===== config.mk =====
export PLATFORM = asap7
export DESIGN_NAME = firebird7_in_gate1_tessent_tdr_data_ctl_w3
export DESIGN_NICKNAME = d
export VERILOG_FILES = /design/src/rtl/firebird7_in_gate1_tessent_tdr_data_ctl_w3.sv
export SDC_FILE = /design/constraint.sdc
export NUM_CORES = 1
export LEC_CHECK = 0
export BUFFER_PORTS_ARGS = -buffer_cell BUFx3_ASAP7_75t_R
export CAP_MARGIN = 20
export CORE_AREA = 1 1 5.3 7.2
export CORNER = BC
export DETAILED_ROUTE_END_ITERATION = 8
export DIE_AREA = 0 0 6.3 8.2
export GPL_TIMING_DRIVEN = 0
export PLACE_DENSITY_LB_ADDON = 0.3
export SLEW_MARGIN = 20
export SYNTH_ARGS = -nofsm -noshare
export SYNTH_HDL_FRONTEND = slang
export SYNTH_SLANG_ARGS = --single-unit

===== constraint.sdc =====
# times in ps, capacitances in fF
create_clock -name ijtag_tck -period 130 [get_ports ijtag_tck]
set_clock_uncertainty 5 [all_clocks]
set_input_delay 26 -clock ijtag_tck [delete_from_list [all_inputs] [get_ports ijtag_tck]]
set_output_delay 26 -clock ijtag_tck [all_outputs]
set_load 2 [all_outputs]

===== src/rtl/firebird7_in_gate1_tessent_tdr_data_ctl_w3.sv =====
// rtl/firebird7_in_gate1_tessent_tdr_data_ctl_w3.sv - IJTAG TDR driving select/data of a functional/IJTAG data mux
module firebird7_in_gate1_tessent_tdr_data_ctl_w3 #(
    parameter int               WIDTH        = 3,
    parameter logic [WIDTH-1:0] RESET_DATA   = '0,
    parameter bit               UPDATE_GUARD = 1'b1
) (
    input  logic             ijtag_tck,
    input  logic             ijtag_reset,
    input  logic             ijtag_sel,
    input  logic             ijtag_ce,
    input  logic             ijtag_se,
    input  logic             ijtag_ue,
    input  logic             ijtag_si,
    output logic             ijtag_so,
    input  logic [WIDTH-1:0] capture_data_in,
    output logic             ijtag_select,
    output logic [WIDTH-1:0] ijtag_data_out,
    output logic             scan_len_ok,
    output logic             update_rejected
);

    localparam int CW = $clog2(WIDTH + 3);
    localparam logic [CW-1:0] CNT_LEN = CW'(WIDTH + 1);
    localparam logic [CW-1:0] CNT_MAX = CW'(WIDTH + 2);

    logic [WIDTH:0]  sr;
    logic [WIDTH:0]  ur;
    logic [CW-1:0]   cnt;
    logic            do_capture;
    logic            do_shift;
    logic            do_update;
    logic            len_ok;
    logic            accept;

    // Capture outranks shift, which outranks update; deselect freezes everything.
    assign do_capture = ijtag_sel & ijtag_ce;
    assign do_shift   = ijtag_sel & ijtag_se & ~ijtag_ce;
    assign do_update  = ijtag_sel & ijtag_ue & ~ijtag_ce & ~ijtag_se;
    assign len_ok     = (cnt == CNT_LEN);
    assign accept     = ~UPDATE_GUARD | len_ok;

    always_ff @(posedge ijtag_tck) begin
        if (ijtag_reset) begin
            sr              <= '0;
            ur              <= {1'b0, RESET_DATA};
            cnt             <= '0;
            scan_len_ok     <= 1'b0;
            update_rejected <= 1'b0;
        end else if (do_capture) begin
            sr  <= {ur[WIDTH], capture_data_in};
            cnt <= '0;
        end else if (do_shift) begin
            sr <= {ijtag_si, sr[WIDTH:1]};
            if (cnt != CNT_MAX) begin
                cnt <= cnt + 1'b1;
            end
        end else if (do_update) begin
            cnt <= '0;
            if (accept) begin
                ur          <= sr;
                scan_len_ok <= len_ok;
            end else begin
                scan_len_ok     <= 1'b0;
                update_rejected <= 1'b1;
            end
        end
    end

    assign ijtag_so       = sr[0];
    assign ijtag_select   = ur[WIDTH];
    assign ijtag_data_out = ur[WIDTH-1:0];

endmodule

### Yosys cells after proc, flatten, opt, wreduce, memory -nomap -nowiden

Index checks and enable logic that the tools add are counted.

| storage, ports and cells | value |
|---|---|
| register bits after elaboration | 13 |
| word-level logic and storage cells | 33 |

| cells by class | value |
|---|---|
| reductions and logical operators | 7 |
| bitwise logic cells | 11 |
| muxes and demuxes | 6 |
| add/sub/neg operators | 1 |
| equal/unequal tests | 3 |

Operator list:

| operator | count |
|---|---|
| two-way mux 3 bit | 3 |
| two-way mux 4 bit | 2 |
| AND reduction 4 bit | 2 |
| bitwise AND 1 bit | 6 |
| inverter 1 bit | 5 |
| nonzero test 2 bit | 2 |
| adder 3 x 1 -> 3 bit (second input constant) | 1 |
| equality test 3 bit (second input constant) | 1 |
| != test 3 bit (second input constant) | 1 |
| AND reduction 3 bit | 1 |
| != test 2 x 1 -> 1 bit (second input constant) | 1 |
| AND reduction 2 bit | 1 |
| OR reduction 2 bit | 1 |
| two-way mux 1 bit | 1 |

### Logic depth before layout (Yosys ltp)

Gate-level depths: netlist (run 1).

| depth | value |
|---|---|
| depth in word-level cells | 5 |
| mapped depth | 5 |
| mapped depth without buffers | 4 |

### Worst setup path after synthesis (run 1)

OpenSTA, ideal clock, no wires.

| timing path | value |
|---|---|
| path kind | register -> register |
| from | reg cnt[2] |
| to | reg ur[0] |
| slack | -13.4 ps |
| library setup time | 15.2 ps |
| stages on the path, launching flop included | 5 |
| data arrival time | 123.2 ps |
| clock period less this slack | 143.4 ps |
| path through | DFFHQNx1 -> INVx1 -> AND3x1 -> AO21x1 -> OA211x2 |

| on the way | value |
|---|---|
| word-level cells in the longest chain between the ends | 2 |

RTL lines:

| item | line | RTL |
|---|---|---|
| start, declared | 28 | `logic [CW-1:0] cnt;` |
| start signal, assigned | 55 | `cnt <= cnt + 1'b1;` |
| equality test 3 bit | 39 | `assign len_ok = (cnt == CNT_LEN);` |
| AND reduction 4 bit (no source line) | -- |  |
| end signal, assigned | 45 | `ur <= {1'b0, RESET_DATA};` |
| end signal, assigned | 60 | `ur <= sr;` |
| end, declared | 27 | `logic [WIDTH:0] ur;` |

No other way between the ends.
A chain may end at the register's enable or synchronous reset.

### Worst setup path after layout (run 1)

| timing path | value |
|---|---|
| from | reg sr[0] |
| to | out ijtag_so |

RTL lines:

| item | line | RTL |
|---|---|---|
| start, declared | 26 | `logic [WIDTH:0] sr;` |
| start signal, assigned | 50 | `sr <= {ur[WIDTH], capture_data_in};` |
| start signal, assigned | 53 | `sr <= {ijtag_si, sr[WIDTH:1]};` |
| end, declared | 14 | `output logic ijtag_so,` |

No word-level cell between the ends.

==> impl_metrics.env, run 1 <==
export IMPL_tightest_slew_ps=40.3
export IMPL_syn_area_per_cell_um2=0.122
export IMPL_port_buffers=15
export IMPL_drc=0
export IMPL_rsz0062_at_grt="true"
export IMPL_rr_startpoint="cnt[1]"
export IMPL_ant_nets=0
export IMPL_peakVddDrop_uv=8010
export IMPL_synth_top_cell_area_share_pct=38.7
export IMPL_max_freq_ghz=7.85
export IMPL_timing_slew_headroom_pct=87.4
export IMPL_critical_path_startpoint_type="flop"
export IMPL_post_place_ws_ps=-12.7
export IMPL_clkLatencyLatePin_ps=30
export IMPL_routed_wl_um=181
export IMPL_syn2layout_area_growth_pct=33.8
export IMPL_clock_sinks=13
export IMPL_grt_use_total_pct=4.66
export IMPL_drv_slew=0
export IMPL_drt_pass1_iterations=2
export IMPL_min_path_cells=3
export IMPL_r2r_end="ur[2]"
export IMPL_vias=755
export IMPL_cts_path_max_buffers=2
export IMPL_pin_count=17
export IMPL_crit_end="ijtag_so"
export IMPL_root_buffer="BUFx2"
export IMPL_leakage_nw=8.50
export IMPL_rows=22
export IMPL_initial_core_util_pct=38.6
export IMPL_die_y_um=8.20
export IMPL_dp_cells=139
export IMPL_nNetsFinal=113
export IMPL_yosysUniqueCellTypes=20
export IMPL_netlist_area_um2=9.78
export IMPL_drt_initial_drc_count=6
export IMPL_reg2reg_depth=3
export IMPL_synth_warnings=1
export IMPL_routabilityCongestion=0.480
export IMPL_yosys_register_bits=13
export IMPL_cp_end_kind="output pin"
export IMPL_yosysTopAreaCell="DFFHQNx1"
export IMPL_drv_cap=0
export IMPL_syn_nets=90
export IMPL_power_density_nw_per_um2=22200
export IMPL_dp_hpwl_um=146
export IMPL_final_cells=146
export IMPL_critPathRequiredTime_ps=99
export IMPL_cts_tree="done"
export IMPL_wire_per_inst_um=1.24
export IMPL_setup_ws_ps=2.58
export IMPL_final_common_cell="BUFx3"
export IMPL_hold_viol=0
export IMPL_holdWs_ps=2.68
export IMPL_worstPathMaxFanout=2
export IMPL_reg2reg_setup_slack_ps=3
export IMPL_synthCells=80
export IMPL_path_clk_slew_ps=18
export IMPL_grt_max_degree=9
export IMPL_finalPower_mw=0.291
export IMPL_grt_pass1_wl_um=320
export IMPL_coreArea_um2=25.3
export IMPL_hold_path_class="input pin to flop"
export IMPL_status="finished, final reports clean"
export IMPL_layout_min_cycle_time_ps=127
export IMPL_path_class="flop to output pin"
export IMPL_final_cell_mix="BUFx3, INVx1, DFFHQNx1, OA211x2, OA21x2"
export IMPL_via_per_inst=5.17
export IMPL_setup_viol=0
export IMPL_diodes=0
export IMPL_ys_seq_area_share_pct=38.7
export IMPL_drive_gt1_share_pct=47.1
export IMPL_hold_buffers=0
export IMPL_grt_pass1_vias=810
export IMPL_fp_dieW_um=6.30
export IMPL_cts_inserted_buffers=3
export IMPL_overflow=0
export IMPL_cp_startpoint="sr[0]"
export IMPL_htreeDepth=1
export IMPL_critPathArrivalTime_ps=96
export IMPL_period_share_pct=98.0
export IMPL_synth_area_leaders="DFFHQNx1, OA211x2, INVx1"
export IMPL_fin_util_pct=51.7
export IMPL_die_area_um2=51.7
==> cell usage after synthesis (all sizes together) <==
library cell and instances:
INV 18, OR4 2, AO32 1, AOI22 2, OA21 6, AO21 4, BUF 2, OA211 6
OR3 3, DFFHQN 13, AND4 3, AOI21 4, NOR2 3, AOI211 2, AND3 3, AND2 4
NAND2 4
==> per-stage QoR <==
step	instance area, um2	setup TNS (ps)
after floorplan	9.90	-17.4
after global placement	12.5	-64.8
after detailed placement	12.5	-64.7
after CTS	13.1	0
after global routing	13.1	-7.03
final	13.1	0
==> worst min-delay path by stage <==
stage / startpoint / to / slack (ps)
floorplan: capture_data_in[0] / sr[0] / 25
finish: capture_data_in[0] / sr[0] / 3
detailed placement: ur[3] / sr[3] / 37
global placement: ur[3] / sr[3] / 36
global route: capture_data_in[2] / sr[2] / 2
CTS: capture_data_in[2] / sr[2] / 3
==> logic make-up after synthesis <==
| family | synth area share, % |
|---|---|
| compound gates | 29.5 |
| buf+inv | 10.7 |
| flops | 38.7 |
| simple gates | 21.0 |
==> routing by layer <==
layer | vias up | routed length [um] | track usage, %
M7 | - | 0 | 0
M5 | 0 | 11 | 2.44
M4 | 15 | 8 | 1.58
M1 | 316 | - | -
M2 | 398 | 64 | 8.24
M3 | 26 | 97 | 10.3
M6 | 0 | 0 | 0
==> critical path, stage by stage (launching register included) <==
cell,delay [ps]
DFFHQNx1,41
INVx1,9
BUFx3,15
==> cell type report <==
type / count / area [um2]
clock buffer: 4 / 0.292
buffer: 2 / 0.219
tap: 44 / 1.28
multi-input combinational: 47 / 5.06
inverter: 18 / 0.860
timing repair buffer: 18 / 1.57
fill: 147 / 12.2
sequential: 13 / 3.81
==> power breakdown <==
| part | leakage [nW] | internal, mW | switching (mW) |
|---|---|---|---|
| clock network | 0.174 | 0.0409 | 0.0491 |
| registers | 2.18 | 0.155 | 0.00284 |
| logic | 6.15 | 0.0197 | 0.0227 |
| total | 8.50 | 0.216 | 0.0747 |
==> registers in the layout, summed over array words and instances (netlist names) <==
signal and count:
cnt 3, scan_len_ok 1, sr 4, update_rejected 1, ur 4
==> timing repair <==
action                                  in CTS  in global routing
pin swaps                                    0                  2
endpoints found under the hold margin        0                  0
gates cloned                                 0                  0
setup buffers                                3                  0
resized for setup                            1                  2
endpoints found under the setup margin       5                  7
(Power assumes the default switching activity.)
==> run 2: changes to the inputs <==
==> constraint.sdc (replaced) <==
# times in ps, capacitances in fF
create_clock -name ijtag_tck -period 130 [get_ports ijtag_tck]
set_clock_uncertainty 5 [all_clocks]
set_input_delay 19.5 -clock ijtag_tck [delete_from_list [all_inputs] [get_ports ijtag_tck]]
set_output_delay 19.5 -clock ijtag_tck [all_outputs]
set_load 2 [all_outputs]
==> run 2 against run 1 <==
Against the previous run:
- cell count rose by 2.7%
- highest routed layer unchanged
- die area unchanged
- largest power group unchanged
- sequential power hardly changed
- total power up 1.1%
- register-to-register slack barely moved
- routed wire length increased by 1.1%
- critical path depth is 2 higher
- core utilization is 1.0 points higher
- first-iteration DRC count increased to 2.5 times the previous value
==> impl_metrics.env, run 2 (synthesized netlist as in run 1, its figures left out) <==
export IMPL_rsz0062_at_grt="true"
export IMPL_leakage_nw=8.58
export IMPL_finalPower_mw=0.294
export IMPL_wire_per_inst_um=1.22
export IMPL_critPathArrivalTime_ps=147
export IMPL_tightest_slew_ps=39.9
export IMPL_crit_chain="INVx1 -> OR4x1 -> AOI21x1 -> OA21x2"
export IMPL_holdWs_ps=7.53
export IMPL_timing_slew_headroom_pct=87.5
export IMPL_seq_power_share_pct=53.8
export IMPL_path_class="flop to flop"
export IMPL_setup_ws_ps=3.10
export IMPL_pin_count=17
export IMPL_clock_sinks=13
export IMPL_grt_max_degree=9
export IMPL_biggestRegsByFlops="sr: 4 flops, ur: 4 flops, cnt: 3 flops"
export IMPL_final_common_cell="BUFx3"
export IMPL_drt_initial_drc_count=15
export IMPL_p_sw_mw=0.0756
export IMPL_crit_buf_inv=1
export IMPL_coreArea_um2=25.3
export IMPL_drc=0
export IMPL_post_place_ws_ps=-9.51
export IMPL_final_cell_mix="BUFx3, INVx1, DFFHQNx1, BUFx2"
export IMPL_diodes=0
export IMPL_nNetsFinal=117
export IMPL_htreeDepth=1
export IMPL_grt_pass1_wl_um=322
export IMPL_via_per_inst=5.12
export IMPL_fp_dieW_um=6.30
export IMPL_root_buffer="BUFx2"
export IMPL_grt_pass1_vias=827
export IMPL_power_density_nw_per_um2=22000
export IMPL_drv_cap=0
export IMPL_clkLatencyLatePin_ps=30
export IMPL_final_cells=150
export IMPL_worstPathMaxFanout=4
export IMPL_sw_frac_of_total_pct=25.7
export IMPL_routed_wl_um=183
export IMPL_overflow=0
export IMPL_cts_path_max_buffers=2
export IMPL_die_area_um2=51.7
export IMPL_critPathRequiredTime_ps=150
export IMPL_vias=768
export IMPL_dp_cells=139
export IMPL_rows=22
export IMPL_path_clk_slew_ps=17
export IMPL_die_y_um=8.20
export IMPL_ant_nets=0
export IMPL_cp_end_kind="flop"
export IMPL_critical_path_startpoint_type="flop"
export IMPL_clkPwrFrac_pct=30.7
export IMPL_cts_tree="done"
export IMPL_drv_slew=0
export IMPL_routabilityCongestion=0.480
export IMPL_drt_pass1_iterations=2
export IMPL_syn2layout_area_growth_pct=36.5
export IMPL_layout_min_cycle_time_ps=127
export IMPL_period_share_pct=97.6
export IMPL_drive_gt1_share_pct=48.1
export IMPL_cts_inserted_buffers=3
export IMPL_initial_core_util_pct=38.6
export IMPL_peakVddDrop_uv=7920
export IMPL_status="finished, final reports clean"
export IMPL_port_buffers=15
export IMPL_p_comb_share_pct=15.6
export IMPL_p_int_mw=0.218
export IMPL_cp_slowest_cell="DFFHQNx1"
export IMPL_crit_family="flip-flops"
export IMPL_max_freq_ghz=7.88
export IMPL_hold_viol=0
export IMPL_hold_path_class="input pin to flop"
export IMPL_fin_setup_tns_ps=0
export IMPL_grt_use_total_pct=4.69
export IMPL_dp_hpwl_um=146
export IMPL_worst_path_largest_cell_delay_ps=48
export IMPL_setup_viol=0
## run 2: changes by cell type in the layout (fill, tap and decap cells not counted)
cell	delta
INVx1	+1
BUFx3	-1
INVx2	-1
BUFx2	+5
## run 2: repair_timing
action                                 in CTS  in global routing
endpoints found under the hold margin       4                  0
hold buffers                                5                  0
gates resized for setup                     1                  1
pin swaps                                   0                  2
setup buffers                               2                  0
setup endpoints to repair                   4                  5
## run 2: per-stage QoR
step                      utilization, %  area (um2)
after detailed placement            49.3        12.5
after global routing                52.7        13.4
after CTS                           52.6        13.3
final                               52.7        13.4
after global placement              49.3        12.5
after floorplan                        -        9.90
## run 2: path summary, 6_finish.rpt
check                     startpoint      to  slack, ps  cells after the start
setup reg to reg              cnt[0]  cnt[1]          3                      4
hold / removal    capture_data_in[1]   sr[1]          8                      3
setup / recovery              cnt[0]  cnt[1]          3                      4
hold reg to reg                ur[3]   sr[3]         36                      1
## run 2: layout make-up
class / count / area [um2]
sequential: 13 / 3.81
fill: 145 / 12.0
multi-input combinational: 47 / 5.06
timing repair buffer: 22 / 1.85
tap: 44 / 1.28
clock buffer: 4 / 0.292
inverter: 18 / 0.846
buffer: 2 / 0.219
## run 2: layer usage
| metal | GRT usage (%) | vias up | wire (um) |
|---|---|---|---|
| M7 | 0 | - | 0 |
| M6 | 0 | 0 | 0 |
| M5 | 2.44 | 0 | 11 |
| M4 | 1.90 | 15 | 9 |
| M3 | 10.4 | 24 | 99 |
| M2 | 7.96 | 405 | 62 |
| M1 | - | 324 | - |
## run 2: worst reg2reg max path, stage delays in order, from the launching register on
cell and delay [ps]:
DFFHQNx1 48, INVx1 16, OR4x1 28, AOI21x1 9, OA21x2 16
## run 2: power by group through the flow
| stage | sequential [mW] | combinational, mW | clock, mW |
|---|---|---|---|
| after global placement | 0.164 | 0.0420 | 0 |
| final | 0.158 | 0.0457 | 0.0902 |
| after global routing | 0.158 | 0.0478 | 0.0963 |
| after floorplan | 0.163 | 0.0278 | 0 |
| after CTS | 0.158 | 0.0457 | 0.0913 |
| after detailed placement | 0.164 | 0.0423 | 0 |
